**src/rtl/serial_pkg.sv**
```systemverilog
// Shared definitions for the serial flit link: transmitter state encoding,
// line levels and the frame length helper.
package serial_pkg;

   typedef enum logic [2:0] {
      IDLE,
      START,
      DATA,
      PARITY,
      STOP,
      GAP
   } tx_state_e;

   localparam logic IDLE_LVL  = 1'b1;
   localparam logic START_BIT = 1'b0;
   localparam logic STOP_BIT  = 1'b1;

   // Cycles from START to STOP inclusive.
   function automatic int unsigned frame_len(input int unsigned flit_w,
                                             input int unsigned parity_en);
      return flit_w + ((parity_en != 0) ? 1 : 0) + 2;
   endfunction

endpackage

```
**src/rtl/serial_flit_tx.sv**
```systemverilog
// Parallel-to-serial flit transmitter: frames each accepted flit as
// START, data LSB first, optional even parity, STOP, then idle-high gap.
module serial_flit_tx #(
   parameter int unsigned FLIT_W    = 32,
   parameter int unsigned PARITY_EN = 1,
   parameter int unsigned GAP       = 1
) (
   input  logic              clk,
   input  logic              reset,
   input  logic [FLIT_W-1:0] flit_i,
   input  logic              flit_valid_i,
   output logic              flit_ready_o,
   output logic              sflit_o,
   input  logic              sready_i,
   output logic              busy_o
);
   import serial_pkg::*;

   localparam int unsigned CNT_W = $clog2(FLIT_W);
   localparam int unsigned GAP_W = (GAP > 0) ? $clog2(GAP + 1) : 1;
   localparam logic [CNT_W-1:0] BIT_LAST = CNT_W'(FLIT_W - 1);
   localparam logic [GAP_W-1:0] GAP_LAST = GAP_W'((GAP > 0) ? GAP - 1 : 0);

   tx_state_e         state;
   logic [FLIT_W-1:0] shift_q;
   logic              parity_q;
   logic [CNT_W-1:0]  bit_cnt;
   logic [GAP_W-1:0]  gap_cnt;
   logic              handshake;

   // Ready is forced low while reset is held so nothing is offered during reset.
   assign flit_ready_o = (state == IDLE) & sready_i & ~reset;
   assign handshake    = flit_valid_i & flit_ready_o;

   // Framing FSM; sflit_o and busy_o are registered alongside the state.
   always_ff @(posedge clk or posedge reset) begin
      if (reset) begin
         state    <= IDLE;
         shift_q  <= '0;
         parity_q <= 1'b0;
         bit_cnt  <= '0;
         gap_cnt  <= '0;
         sflit_o  <= IDLE_LVL;
         busy_o   <= 1'b0;
      end else begin
         case (state)
            IDLE: begin
               sflit_o <= IDLE_LVL;
               busy_o  <= 1'b0;
               if (handshake) begin
                  shift_q  <= flit_i;
                  parity_q <= ^flit_i;
                  bit_cnt  <= '0;
                  gap_cnt  <= '0;
                  state    <= START;
                  sflit_o  <= START_BIT;
                  busy_o   <= 1'b1;
               end
            end
            START: begin
               state   <= DATA;
               sflit_o <= shift_q[0];
               shift_q <= shift_q >> 1;
            end
            DATA: begin
               if (bit_cnt == BIT_LAST) begin
                  if (PARITY_EN != 0) begin
                     state   <= PARITY;
                     sflit_o <= parity_q;
                  end else begin
                     state   <= STOP;
                     sflit_o <= STOP_BIT;
                  end
               end else begin
                  bit_cnt <= bit_cnt + CNT_W'(1);
                  sflit_o <= shift_q[0];
                  shift_q <= shift_q >> 1;
               end
            end
            PARITY: begin
               state   <= STOP;
               sflit_o <= STOP_BIT;
            end
            STOP: begin
               sflit_o <= IDLE_LVL;
               if (GAP > 0) begin
                  state   <= serial_pkg::GAP;
                  gap_cnt <= '0;
               end else begin
                  state  <= IDLE;
                  busy_o <= 1'b0;
               end
            end
            serial_pkg::GAP: begin
               sflit_o <= IDLE_LVL;
               if (gap_cnt == GAP_LAST) begin
                  state  <= IDLE;
                  busy_o <= 1'b0;
               end else begin
                  gap_cnt <= gap_cnt + GAP_W'(1);
               end
            end
            default: begin
               state   <= IDLE;
               sflit_o <= IDLE_LVL;
               busy_o  <= 1'b0;
            end
         endcase
      end
   end

endmodule

```
**config.mk**
```make
export PLATFORM = ihp-sg13g2
export DESIGN_NAME = serial_flit_tx
export DESIGN_NICKNAME = d
export VERILOG_FILES = /design/src/rtl/serial_pkg.sv /design/src/rtl/serial_flit_tx.sv
export SDC_FILE = /design/constraint.sdc
export NUM_CORES = 1
export LEC_CHECK = 0
export BUFFER_PORTS_ARGS = -buffer_cell sg13g2_buf_2
export CORE_MARGIN = 20
export CORE_UTILIZATION = 40
export CTS_CLUSTER_DIAMETER = 60
export DETAILED_ROUTE_END_ITERATION = 12
export PLACE_DENSITY = 0.66
export SLEW_MARGIN = 10
export SYNTH_ARGS = -nofsm -noshare
export SYNTH_HDL_FRONTEND = slang
export SYNTH_SLANG_ARGS = --single-unit
```
**constraint.sdc**
```tcl
create_clock -name clk -period 2.4 [get_ports clk]
set_clock_uncertainty 0.15 [all_clocks]
set_input_delay 0.48 -clock clk [delete_from_list [all_inputs] [get_ports clk]]
set_output_delay 0.48 -clock clk [all_outputs]
set_load 0.005 [all_outputs]
```
**ihp-sg13g2_excerpts/config.mk**
```make
# From ihp-sg13g2/config.mk (excerpt)
# A value set with ?= is a default, which the design's own settings replace.
export DONT_USE_CELLS += \
sg13g2_lgcp_1 \
sg13g2_sighold \
sg13g2_slgcp_1 \
sg13g2_dfrbp_2
export IO_PLACER_V ?= Metal2
export IO_PLACER_H ?= Metal3
export MIN_ROUTING_LAYER    ?= Metal2
export MAX_ROUTING_LAYER    ?= Metal5
```
**ihp-sg13g2_excerpts/tech.lef**
```lef
# From ihp-sg13g2/lef/sg13g2_tech.lef (excerpt)
LAYER Metal2
  TYPE ROUTING ;
  DIRECTION VERTICAL ;
  PITCH 0.48 ;
  WIDTH 0.20 ;
END Metal2
LAYER Metal3
  TYPE ROUTING ;
  DIRECTION HORIZONTAL ;
  PITCH 0.42 ;
  WIDTH 0.20 ;
END Metal3
LAYER Metal4
  TYPE ROUTING ;
  DIRECTION VERTICAL ;
  PITCH 0.48 ;
  WIDTH 0.20 ;
END Metal4
LAYER Metal5
  TYPE ROUTING ;
  DIRECTION HORIZONTAL ;
  PITCH 0.42 ;
  WIDTH 0.20 ;
END Metal5
# From ihp-sg13g2/lef/sg13g2_stdcell.lef (excerpt)
SITE CoreSite
  CLASS CORE ;
  SIZE 0.48 BY 3.78 ;
END CoreSite
```
**ihp-sg13g2_excerpts/setRC.tcl**
```tcl
# From ihp-sg13g2/setRC.tcl (excerpt)
# kohm/um and pF/um, for estimates until the routed wires are extracted.
set_layer_rc -layer Metal2 -resistance 2.53519E-03 -capacitance 1.69121E-04
set_layer_rc -layer Metal3 -resistance 1.54329E-03 -capacitance 1.82832E-04
set_layer_rc -layer Metal4 -resistance 6.31424E-04 -capacitance 1.66454E-04
set_layer_rc -layer Metal5 -resistance 6.84051E-04 -capacitance 8.57431E-05
set_wire_rc -signal -resistance 2.07259E-03 -capacitance 1.73072E-04
set_wire_rc -clock -resistance 2.48603E-03 -capacitance 1.44812E-04
```
**ihp-sg13g2_excerpts/cells.lib**
```liberty
/* Parts of the Liberty data used for synthesis and timing (excerpt, values as in the source).
   Cells: for some kinds of gate, the type with the most total area after synthesis of the first
   run. Some cells of the worst setup path after layout of the first run are included. Some of that
   path's arcs have their delay table, in full. Everything else is left out. */
/* ihp-sg13g2/lib/sg13g2_stdcell_typ_1p20V_25C.lib */
library (sg13g2_stdcell_typ_1p20V_25C) {
  delay_model : table_lookup;
  capacitive_load_unit (1,pf);
  leakage_power_unit : "1pW";
  time_unit : "1ns";
  voltage_unit : "1V";
  nom_temperature : 25;
  nom_voltage : 1.2;
  operating_conditions (sg13g2_stdcell_typ_1p20V_25C) {
    process : 1;
    temperature : 25;
    voltage : 1.2;
  }
  lu_table_template (TIMING_DELAY_7x7ds1) {
    variable_1 : input_net_transition;
    variable_2 : total_output_net_capacitance;
  }
  cell (sg13g2_buf_2) {
    area : 9.072;
    pin (X) {
      direction : "output";
      function : "A";
      max_capacitance : 0.6;
      timing () {
        related_pin : "A";
        timing_sense : positive_unate;
        timing_type : combinational;
        cell_rise (TIMING_DELAY_7x7ds1) {
          index_1 ("0.0186, 0.0966, 0.174, 0.3294, 0.6408, 1.263, 2.5074");
          index_2 ("0.001, 0.0468, 0.078, 0.1296, 0.216, 0.36, 0.6");
          values ( \
            "0.0560683, 0.126202, 0.169967, 0.241918, 0.362315, 0.562233, 0.895548", \
            "0.0935084, 0.164723, 0.20844, 0.280341, 0.400506, 0.601202, 0.934418", \
            "0.117733, 0.190429, 0.234213, 0.306203, 0.42641, 0.626761, 0.960431", \
            "0.152792, 0.229717, 0.272788, 0.344359, 0.46425, 0.664215, 0.997503", \
            "0.200937, 0.287749, 0.330368, 0.401223, 0.520785, 0.719891, 1.05289", \
            "0.26609, 0.368462, 0.411913, 0.48229, 0.601108, 0.800279, 1.13212", \
            "0.354724, 0.48041, 0.528316, 0.600564, 0.719995, 0.917843, 1.24889" \
          );
        }
      }
    }
    pin (A) {
      direction : "input";
      capacitance : 0.00261926;
    }
  }
  cell (sg13g2_dfrbpq_1) {
    area : 48.9888;
    cell_leakage_power : 510.516;
    pin (Q) {
      direction : "output";
      function : "IQ";
      max_capacitance : 0.3;
      timing () {
        related_pin : "CLK";
        timing_sense : non_unate;
        timing_type : rising_edge;
        cell_rise (TIMING_DELAY_7x7ds1) {
          index_1 ("0.0186, 0.0966, 0.174, 0.3294, 0.6408, 1.263, 2.5074");
          index_2 ("0.001, 0.0234, 0.039, 0.0648, 0.108, 0.18, 0.3");
          values ( \
            "0.156312, 0.221556, 0.264872, 0.336742, 0.456284, 0.655461, 0.98727", \
            "0.193883, 0.259702, 0.303134, 0.374646, 0.494267, 0.693571, 1.02603", \
            "0.219552, 0.28525, 0.328671, 0.400172, 0.519756, 0.718981, 1.05283", \
            "0.258003, 0.323679, 0.367198, 0.438686, 0.558207, 0.75734, 1.0894", \
            "0.313349, 0.378983, 0.422406, 0.494019, 0.613563, 0.812697, 1.14462", \
            "0.389671, 0.455303, 0.498808, 0.570266, 0.689911, 0.889149, 1.22102", \
            "0.492522, 0.55849, 0.601935, 0.673454, 0.793027, 0.992345, 1.32417" \
          );
        }
      }
    }
    pin (CLK) {
      direction : "input";
      capacitance : 0.00276968;
    }
    pin (D) {
      direction : "input";
      capacitance : 0.00141962;
    }
    pin (RESET_B) {
      direction : "input";
      capacitance : 0.00508666;
    }
    ff (IQ,IQN) {
      clear : "RESET_B'";
      clocked_on : "CLK";
      next_state : "D";
    }
  }
  cell (sg13g2_nand2_1) {
    area : 7.2576;
    pin (Y) {
      direction : "output";
      function : "!(A*B)";
      max_capacitance : 0.3;
      timing () {
        related_pin : "B";
        timing_sense : negative_unate;
        timing_type : combinational;
        cell_fall (TIMING_DELAY_7x7ds1) {
          index_1 ("0.0186, 0.0966, 0.174, 0.3294, 0.6408, 1.263, 2.5074");
          index_2 ("0.001, 0.0234, 0.039, 0.0648, 0.108, 0.18, 0.3");
          values ( \
            "0.0350609, 0.128175, 0.191859, 0.297118, 0.473446, 0.766725, 1.25585", \
            "0.0596944, 0.16506, 0.229528, 0.335047, 0.5114, 0.805367, 1.2942", \
            "0.0739712, 0.196359, 0.264002, 0.370969, 0.547623, 0.84148, 1.33094", \
            "0.0923331, 0.247586, 0.323694, 0.43819, 0.618674, 0.913244, 1.40263", \
            "0.116725, 0.327295, 0.421046, 0.55329, 0.750662, 1.05624, 1.54838", \
            "0.151386, 0.445147, 0.56843, 0.735453, 0.970356, 1.31214, 1.83084", \
            "0.202186, 0.606791, 0.781096, 1.00635, 1.30755, 1.72415, 2.31785" \
          );
        }
      }
    }
    pin (A) {
      direction : "input";
      capacitance : 0.00288593;
    }
    pin (B) {
      direction : "input";
      capacitance : 0.00297812;
    }
  }
  cell (sg13g2_o21ai_1) {
    area : 9.072;
    cell_leakage_power : 126.64;
    pin (Y) {
      direction : "output";
      function : "!((A1+A2)*B1)";
      max_capacitance : 0.3;
    }
    pin (A1) {
      direction : "input";
      capacitance : 0.00337155;
    }
    pin (A2) {
      direction : "input";
      capacitance : 0.0033406;
    }
    pin (B1) {
      direction : "input";
      capacitance : 0.00320963;
    }
  }
  cell (sg13g2_xnor2_1) {
    area : 14.5152;
    cell_leakage_power : 194.767;
    pin (Y) {
      direction : "output";
      function : "!(A^B)";
      max_capacitance : 0.3;
    }
    pin (A) {
      direction : "input";
      capacitance : 0.00562179;
    }
    pin (B) {
      direction : "input";
      capacitance : 0.00508831;
    }
  }
}
```
=== The excerpt's cells in the synthesized netlist of the first run ===
{| class="wikitable"
|+ Cells by type
! cell !! count !! area (um^2)
|-
| dfrbpq_1 || 43 || 2,106.5
|-
| xnor2_1 || 31 || 450.0
|-
| o21ai_1 || 41 || 372.0
|-
| nand2_1 || 40 || 290.3
|-
| other types (20) || 109 || 1,164.8
|-
| all cells || 264 || 4,383.6
|}

=== Cell delays on the worst setup path of the routed design of the first run ===
With extracted wires. A load is pins plus wire; the timer also models wire resistance, so a delay can differ from the table's value at that load.

* Path type: reg-to-reg
* Launch clock arrival: 0.2266 ns

{| class="wikitable"
|+ Arcs
! cell !! pins !! edges !! input wire delay (ns) !! slew at the input (ns) !! load (pF) !! cell delay (ns)
|-
| dfrbpq_1 || CLK to Q || rise to rise || 0.0000 || 0.0416 || 0.0300 || 0.2510
|-
| inv_1 || A to Y || rise to fall || 0.0002 || 0.1274 || 0.0230 || 0.1295
|-
| and4_2 || A to X || fall to fall || 0.0003 || 0.0973 || 0.0099 || 0.1286
|-
| and2_2 || B to X || fall to fall || 0.0001 || 0.0334 || 0.0228 || 0.1128
|-
| o21ai_1 || A1 to Y || fall to rise || 0.0003 || 0.0493 || 0.0284 || 0.2710
|-
| buf_2 || A to X || rise to rise || 0.0002 || 0.3034 || 0.0311 || 0.1967
|-
| buf_1 || A to X || rise to rise || 0.0004 || 0.0792 || 0.0327 || 0.1675
|-
| nand2_1 || B to Y || rise to fall || 0.0003 || 0.1389 || 0.0039 || 0.0824
|-
| o21ai_1 || B1 to Y || fall to rise || 0.0000 || 0.0473 || 0.0024 || 0.0401
|}

* Arrival time: 1.6079 ns
* Data required time: 2.3509 ns
* Setup slack: 0.7429 ns

==> impl_metrics.tcl, run 1 <==
set metrics [dict create \
    synth_xor_area_share_pct 11.6 \
    grt_usage_pct 5.06 \
    max_cap_viol_count 0 \
    antennaDiodeCount 0 \
    path_cells "inv_1 -> and4_2 -> and2_2 -> o21ai_1 -> buf_2 -> buf_1 -> nand2_1 -> o21ai_1" \
    slowest_delay_ns 0.27 \
    antenna_found_initial 0 \
    cts_root_buf "buf_4" \
    num_rows 26 \
    dieArea_um2 20900 \
    end_kind "flip-flop" \
    synth_comb_area_leader "simple AND/OR/NAND/NOR gates" \
    ant_nets 0 \
    wl_metal4_um 68 \
    regToRegSetupSlack_ns 0.74 \
    final_cells 329 \
    tightest_slew_ns 0.303 \
    min_delay_worst_endpoint "shift_q[29]" \
    synth_cell_types 24 \
    max_freq_mhz 603 \
    area_growth_syn_to_layout_pct 9.73 \
    post_cts_resized 0 \
    port_buffers 38 \
    drive_above_1_share_pct 15.8 \
    dpl.cell_count 315 \
    grt_pass1_vias 1982 \
    place_area_um2 4650 \
    cts_setup_buffers 0 \
    ctsHoldBuffers 0 \
    ys_warn_count 1 \
    cp.arrival_ns 1.61 \
    clkSlewWorstSetupHoldPaths_ns 0.04 \
    cts_tree "built" \
    power_density_nw_per_um2 582 \
    grt_max_degree 9 \
    clk_latency_ns 0.23 \
    synth_top_area_share_pct 48.1 \
    synth.avg_cell_area_um2 16.6 \
    core_area_um2 10200 \
    gr-total-overflow 0 \
    nFillCells 625 \
    utilization_pct 47.0 \
    drt_iter0_drc 41 \
    cts_buffer_depth 2 \
    r2r-end "shift_q[20]" \
    drt_pass1_iterations 4 \
    slew_viol_final 0 \
    cts_buffers 9 \
    run_status "complete, no violations" \
    rsz0062_at_grt "false" \
    setup_violations 0 \
    hp-start "shift_q[29]" \
    yosysMostFrequentCell "dfrbpq_1" \
    synth.largest_area_cell "dfrbpq_1" \
    fin_crit_ns 1.66 \
    drv_fanout 0 \
    syn-cell-area_um2 4380 \
    ir_drop_uv 5230 \
    hold_viol 0 \
    min_period_over_period_pct 69.0 \
    cp_common_cell "o21ai_1" \
    routed_wl_mm 7.45 \
    synth_area_leaders "dfrbpq_1, xnor2_1, o21ai_1" \
    avgRoutedWirePerCell_um 22.6 \
    crit_fanout 8 \
    gp_congestion 0.522 \
    metal3WireLength_mm 3.33 \
    final_area_um2 4810 \
    wl_metal2_mm 4.03 \
    grt_pass1_wl_mm 12.0 \
    ios 39 \
    ys_ff_latch 43 \
    rr_worst_depth 8 \
    synth_ff_type "dfrbpq_1" \
    drcViolationCount 0 \
    synth_seq_area_share_pct 48.1 \
    syn_nets 300 \
    cts.sinks 43 \
    die_y_um 145 \
    start_kind "flip-flop" \
    cp_slowest_cell "o21ai_1" \
    vias 1840 \
    synth_compound_area_share_pct 16.3 \
    reg2reg_from "state[2]" \
    synth_mux_area_share_pct 0 \
    worstSetupPathType "reg2reg" \
    yosys.area_share.simple_pct 17.1 \
    holdPathStages 2 \
    finalPower_mw 2.80 \
    p_leak_nw 361 \
    synth_cells 264 \
    final.setup.tns_ns 0 \
    hpwl_mm 6.11 \
    ctsHtreeMaxLevel 3 \
    setup_ws_ns 0.743 \
    cp.required_ns 2.35 \
    hold_ws_ns 0.137 \
    finalNetCount 362 \
    viasPerCell 5.59 \
    initial_core_util_pct 42.8 \
    relSlewSlack_pct 87.9 \
    synth_common_cells "dfrbpq_1, o21ai_1, nand2_1, a21oi_1" \
    place_ws_ns 0.560 \
    taps 0 \
    hold_class "reg2reg" \
    dieWidth_um 145 \
]
==> per-layer routing <==
layer	GRT usage, %	share of wire, %
Metal5	0	0.24
Metal4	0	0.91
Metal3	8.05	45
Metal2	12.7	54
==> area by class of cell <==
class / count / area [µm²] / area share (%)
Sequential cell: 43 / 2110 / 43.8
Multi-Input combinational cell: 202 / 1970 / 41.0
Timing Repair Buffer: 66 / 552 / 11.5
Clock buffer: 9 / 131 / 2.72
Clock inverter: 5 / 27.2 / 0.566
Inverter: 4 / 21.8 / 0.453
==> critical path: cells and delay by family (launching register included) <==
kind	cells	cell delay, ns
buffers and inverters	3	0.50
AOI/OAI and AO/OA	2	0.31
DFF	1	0.25
and+or+nand+nor	3	0.32
==> how the worst max path moves through the flow <==
stage | start | endpoint
after floorplan | reset | shift_q[17]
after global placement | reset | shift_q[21]
after detailed placement | reset | shift_q[19]
after CTS | state[2] | shift_q[21]
after global routing | state[2] | shift_q[18]
final | state[2] | shift_q[20]
==> layout by cell type (no fill, tap or decap) <==
| cell type | count |
|---|---|
| xor2_1 | 4 |
| and4_1 | 1 |
| nor2_2 | 1 |
| and3_1 | 2 |
| buf_4 | 9 |
| o21ai_1 | 41 |
| inv_1 | 9 |
| a21o_1 | 1 |
| nand2b_1 | 1 |
| nand3_1 | 1 |
| a21oi_1 | 35 |
| and2_1 | 1 |
| and4_2 | 1 |
| buf_2 | 40 |
| nor3_1 | 1 |
| xnor2_1 | 31 |
| buf_1 | 26 |
| dfrbpq_1 | 43 |
| and2_2 | 1 |
| nand2_1 | 40 |
| nor2b_1 | 31 |
| nand4_1 | 1 |
| nor2_1 | 7 |
| a221oi_1 | 1 |
==> state kept, by name, summed over array words and instances, names as in the netlist <==
signal,flops
bit_cnt,5
busy_o,1
parity_q,1
sflit_o,1
shift_q,32
state,3
==> where the power goes <==
group,switching (mW),internal [mW]
logic,0.564,0.363
registers,0.133,1.44
clock network,0.156,0.144
total,0.853,1.95
==> logic make-up (layout without fill, tap and decap cells) <==
kind of cell    Yosys count  in the layout
simple gates             89             89
compound gates           78             78
flops                    43             43
xor+xnor                 35             35
buf+inv                  19             84
No activity file was read; power rests on OpenSTA's default activity.
==> inputs of run 2 (changes only) <==
Settings changed: ABC_AREA set to 1, PLACE_DENSITY 0.66 to 0.65.
Clock period 2.4 ns to 1.59 ns, I/O delays scaled along.
==> impl_metrics.tcl, run 2 <==
set metrics [dict create \
    utilization_pct 46.7 \
    drive_above_1_share_pct 24.1 \
    start_kind "flip-flop" \
    synth_area_leaders "dfrbpq_1, xnor2_1, nand2_2" \
    cts_buffers 9 \
    switching_share_pct 31.1 \
    p_leak_nw 410 \
    crit_fanout 8 \
    final.setup.tns_ns 0 \
    syn_nets 358 \
    grt_most_used_layer "Metal2" \
    gr-total-overflow 0 \
    hold_ws_ns 0.144 \
    finalNetCount 427 \
    avgRoutedWirePerCell_um 19.6 \
    p_switching_mw 1.51 \
    antennaDiodeCount 0 \
    tightest_slew_ns 0.249 \
    cp_common_cell "nand2_2" \
    antenna_found_initial 0 \
    hold_viol 0 \
    port_buffers 38 \
    grtUsagemetal2_pct 12.5 \
    area_growth_syn_to_layout_pct 12.0 \
    num_rows 28 \
    ys_warn_count 1 \
    cts_buffer_depth 2 \
    p_int_mw 3.35 \
    fin_crit_ns 1.47 \
    syn-cell-area_um2 4830 \
    top_register "shift_q" \
    vias 2063 \
    drv_fanout 0 \
    ir_drop_uv 13200 \
    final_cell_mix "inv_1, dfrbpq_1, buf_2, o21ai_1, nor2_1" \
    finalPower_mw 4.87 \
    core_area_um2 11600 \
    clkSlewWorstSetupHoldPaths_ns 0.05 \
    ctsHoldBuffers 0 \
    gp_congestion 0.494 \
    grt_pass1_wl_mm 12.5 \
    cts.sinks 43 \
    synth_cell_types 22 \
    run_status "complete, no violations" \
    yosysMostFrequentCell "dfrbpq_1" \
    grt_pass1_vias 2159 \
    min_period_over_period_pct 92.5 \
    place_ws_ns 0.0783 \
    path_cells "inv_1 -> nor2_1 -> nand2_2 -> nand2_1 -> inv_1 -> nand2_2 -> and2_1 -> buf_1 -> nand2_2 -> o21ai_1" \
    grt_max_degree 9 \
    ios 39 \
    use_metal4_pct 0 \
    grt_usage_pct 5.03 \
    slew_viol_final 0 \
    worstSetupPathType "reg2reg" \
    synth.largest_area_cell "dfrbpq_1" \
    die_y_um 150 \
    hpwl_mm 6.39 \
    synth_seq_area_share_pct 43.6 \
    cts_setup_buffers 0 \
    critical_path_buf_inv_count 3 \
    clk_latency_ns 0.23 \
    dieWidth_um 150 \
    synth.avg_cell_area_um2 15.0 \
    setup_violations 0 \
    synth_top_area_share_pct 43.6 \
    sequentialPowerShare_pct 48.1 \
    routed_wl_mm 7.73 \
    drcViolationCount 0 \
    cp_slowest_cell "buf_1" \
    final_common_cell "inv_1" \
    ctsHtreeMaxLevel 3 \
    drt_pass1_iterations 5 \
    cts_root_buf "buf_4" \
    slowest_delay_ns 0.23 \
    max_freq_mhz 680 \
    dieArea_um2 22500 \
    ant_nets 0 \
    end_kind "flip-flop" \
    largest_reg_flops 32 \
    synth_common_cells "dfrbpq_1, inv_1, o21ai_1, nor2_1, a21oi_1" \
    synth_ff_type "dfrbpq_1" \
    max_cap_viol_count 0 \
    setup_ws_ns 0.119 \
    crit_family "simple AND/OR/NAND/NOR gates" \
    taps 0 \
    cts_tree "built" \
    initial_core_util_pct 41.7 \
    relSlewSlack_pct 90.1 \
    power_density_nw_per_um2 900 \
    cp.required_ns 1.54 \
    drt_iter0_drc 55 \
    cp.arrival_ns 1.42 \
    viasPerCell 5.24 \
    rsz0062_at_grt "false" \
    hold_class "in2reg" \
    ys_ff_latch 43 \
    grtUsagemetal3_pct 8.16 \
    top_regs "shift_q (32), bit_cnt (5), state (3)" \
    synth_cells 322 \
    pwr-share-comb_pct 42.4 \
    power.share.clock_pct 9.5 \
]
[run 2: final cells by class]
| type | count | area [µm²] |
|---|---|---|
| Fill cell | 716 | 6170 |
| Multi-Input combinational cell | 223 | 2200 |
| Sequential cell | 43 | 2110 |
| Timing Repair Buffer | 72 | 711 |
| Inverter | 42 | 236 |
| Clock buffer | 9 | 131 |
| Clock inverter | 5 | 27.2 |
[run 2: tightest hold or removal path: stages]
cell,delay [ns]
buf_2,0.08
nand3_1,0.05
o21ai_1,0.04
[run 2: final timing paths]
check	startpoint	endpoint	slack, ns	cells past startpoint
max in group asynchronous	reset	shift_q[29]	0.61	4
setup reg to reg	state[1]	shift_q[3]	0.12	10
hold reg to reg	bit_cnt[3]	bit_cnt[3]	0.15	2
hold / removal	flit_i[31]	shift_q[31]	0.14	3
min in group asynchronous	reset	state[1]	0.15	2
setup / recovery	state[1]	shift_q[3]	0.12	10
[run 2: power by group through the flow]
stage | combinational (mW) | clock, mW | sequential, mW
6_report | 2.06 | 0.462 | 2.34
5_1_grt | 2.33 | 0.515 | 2.37
4_1_cts | 2.06 | 0.474 | 2.34
3_5_place_dp | 2.06 | 0 | 2.36
3_3_place_gp | 2.02 | 0 | 2.35
2_1_floorplan | 1.77 | 0 | 2.33
[run 2: what timing repair did]
item,CTS,global route
setup endpoints to repair,0,10
hold endpoints to repair,0,0
resized for setup,0,4
[run 2: cells by family (layout without fill, tap and decap cells)]
group | Yosys count | count (layout) | synth area share, %
AND/OR/NAND/NOR | 109 | 109 | 19.4
flip-flops | 43 | 43 | 43.6
buffers and inverters | 56 | 128 | 10.9
XOR/XNOR | 40 | 40 | 12.0
AO/OA/AOI/OAI | 74 | 74 | 14.1
[run 2: per-layer routing]
layer / wire (µm) / up-vias
Metal5: 0 / -
Metal4: 70 / 0
Metal3: 3390 / 22
Metal2: 4270 / 853
Metal1: - / 1188
[run 2: metrics by stage]
| stage | area, µm² | std cells |
|---|---|---|
| finish | 5410 | 394 |
| global route | 5410 | 394 |
| CTS | 5400 | 394 |
| detailed placement | 5240 | 380 |
| global placement | 5240 | 380 |
| floorplan | 4830 | 322 |
==> inputs of run 3 (changes only) <==
Settings changed: SETUP_SLACK_MARGIN set to 0.4.
==> impl_metrics.tcl, run 3 (same netlist as run 2, synthesis figures left out) <==
set metrics [dict create \
    ctsHoldBuffers 0 \
    cts_root_buf "buf_4" \
    relSlewSlack_pct 90.3 \
    worstSetupPathType "reg2reg" \
    top_regs "shift_q (32), bit_cnt (5), state (3)" \
    avgRoutedWirePerCell_um 20.6 \
    grt_usage_pct 5.26 \
    slew_viol_final 0 \
    dieArea_um2 22500 \
    ios 39 \
    crit_cells 11 \
    largest_reg_flops 32 \
    r2r-end "shift_q[28]" \
    antenna_found_initial 0 \
    drcViolationCount 0 \
    final.setup.tns_ns 0 \
    crit_path_end "shift_q[28]" \
    start_kind "flip-flop" \
    rr_worst_depth 11 \
    clk_latency_ns 0.23 \
    rsz0062_at_grt "true" \
    vias 2128 \
    path_cells "nor2_2 -> inv_2 -> nor2_2 -> and3_2 -> nand2_2 -> nand2_2 -> and2_2 -> buf_8 -> buf_8 -> nor2_2 -> a21oi_1" \
    nFillCells 680 \
    cp.required_ns 1.54 \
    startpoint "state[1]" \
    drv_fanout 0 \
    critical_path_buf_inv_count 3 \
    hold_ws_ns 0.144 \
    max_cap_viol_count 0 \
    gr-total-overflow 0 \
    ir_drop_uv 12400 \
    hold_class "in2reg" \
    max_freq_mhz 760 \
    drt_pass1_iterations 4 \
    setup_violations 0 \
    final_cells 411 \
    die_y_um 150 \
    drive_above_1_share_pct 30.4 \
    crit_family "simple AND/OR/NAND/NOR gates" \
    clkSlewWorstSetupHoldPaths_ns 0.04 \
    p_leak_nw 390 \
    initial_core_util_pct 41.7 \
    utilization_pct 51.7 \
    port_buffers 38 \
    fin_crit_ns 1.32 \
    hpwl_mm 6.36 \
    finalNetCount 444 \
    setup_ws_ns 0.274 \
    regToRegSetupSlack_ns 0.27 \
    min_period_over_period_pct 82.7 \
    reg2reg_from "state[1]" \
    pwr-share-comb_pct 50.0 \
    sequentialPowerShare_pct 41.9 \
    grt_pass1_vias 2244 \
    area_growth_syn_to_layout_pct 23.9 \
    switching_share_pct 30.4 \
    grt_pass1_wl_mm 13.0 \
    cts_buffers 9 \
    core_area_um2 11600 \
    p_int_mw 3.90 \
    dieWidth_um 150 \
    num_rows 28 \
    hold_viol 0 \
    power.share.clock_pct 8.1 \
    drt_iter0_drc 89 \
    place_area_um2 5200 \
    end_kind "flip-flop" \
    final_common_cell "inv_1" \
    ctsHtreeMaxLevel 3 \
    crit_fanout 5 \
    top_register "shift_q" \
    p_switching_mw 1.70 \
    finalPower_mw 5.61 \
    final_area_um2 5980 \
    cts_buffer_depth 2 \
    place_ws_ns 0.0680 \
    cp_common_cell "nor2_2" \
    antennaDiodeCount 0 \
    cp_slowest_cell "dfrbpq_2" \
    cts.sinks 43 \
    tightest_slew_ns 0.244 \
    slowest_delay_ns 0.19 \
    cp.arrival_ns 1.27 \
    final_cell_mix "inv_1, dfrbpq_1, buf_2, o21ai_1, nand2_2" \
    run_status "complete, no violations" \
    ant_nets 0 \
    dpl.cell_count 377 \
    gp_congestion 0.521 \
    grt_max_degree 9 \
    power_density_nw_per_um2 937 \
    cts_tree "built" \
    taps 0 \
    routed_wl_mm 8.45 \
    viasPerCell 5.18 \
]
-- run 3: cell count changes in the layout (fill, tap and decap cells not counted), sizes merged --
cell  delta
buf     +17
-- run 3: worst min path at each step --
stage | end | depth (start not counted) | slack [ns] | start
2_1_floorplan | bit_cnt[3] | 2 | 0.12 | bit_cnt[3]
3_3_place_gp | bit_cnt[3] | 2 | 0.13 | bit_cnt[3]
3_5_place_dp | bit_cnt[3] | 2 | 0.14 | bit_cnt[3]
4_1_cts | shift_q[31] | 3 | 0.14 | flit_i[31]
5_1_grt | shift_q[31] | 3 | 0.13 | flit_i[31]
6_report | shift_q[31] | 3 | 0.14 | flit_i[31]
-- run 3: metal layers --
| metal | wire (µm) | track usage, % |
|---|---|---|
| Metal2 | 4510 | 11.8 |
| Metal3 | 3860 | 9.45 |
| Metal4 | 78 | 0 |
| Metal5 | 0 | 0 |
-- run 3: worst register-to-register path, stage by stage (launching register included) --
cell	delay [ns]
dfrbpq_2	0.19
nor2_2	0.07
inv_2	0.05
nor2_2	0.06
and3_2	0.15
nand2_2	0.06
nand2_2	0.03
and2_2	0.15
buf_8	0.11
buf_8	0.07
nor2_2	0.03
a21oi_1	0.07
-- run 3: power groups by stage --
stage / clock, mW / sequential, mW / combinational, mW
2_1_floorplan: 0 / 2.33 / 1.77
3_3_place_gp: 0 / 2.35 / 1.92
3_5_place_dp: 0 / 2.36 / 1.95
4_1_cts: 0.465 / 2.35 / 2.55
5_1_grt: 0.507 / 2.38 / 3.07
6_report: 0.454 / 2.35 / 2.80
-- run 3: layout make-up --
cell class,instances,area (µm²),area share (%)
clock buffer,9,131,2.18
clock inverter,5,27.2,0.455
inverter,42,265,4.43
multi-input combinational,223,2260,37.7
sequential,43,2110,35.3
timing repair buffer,89,1200,20.0
-- run 3: timing repair --
action	4_1_cts	5_1_grt
pin swaps	6	15
setup endpoints to repair	37	39
setup buffers	15	5
cloned	0	0
resized for setup	36	26
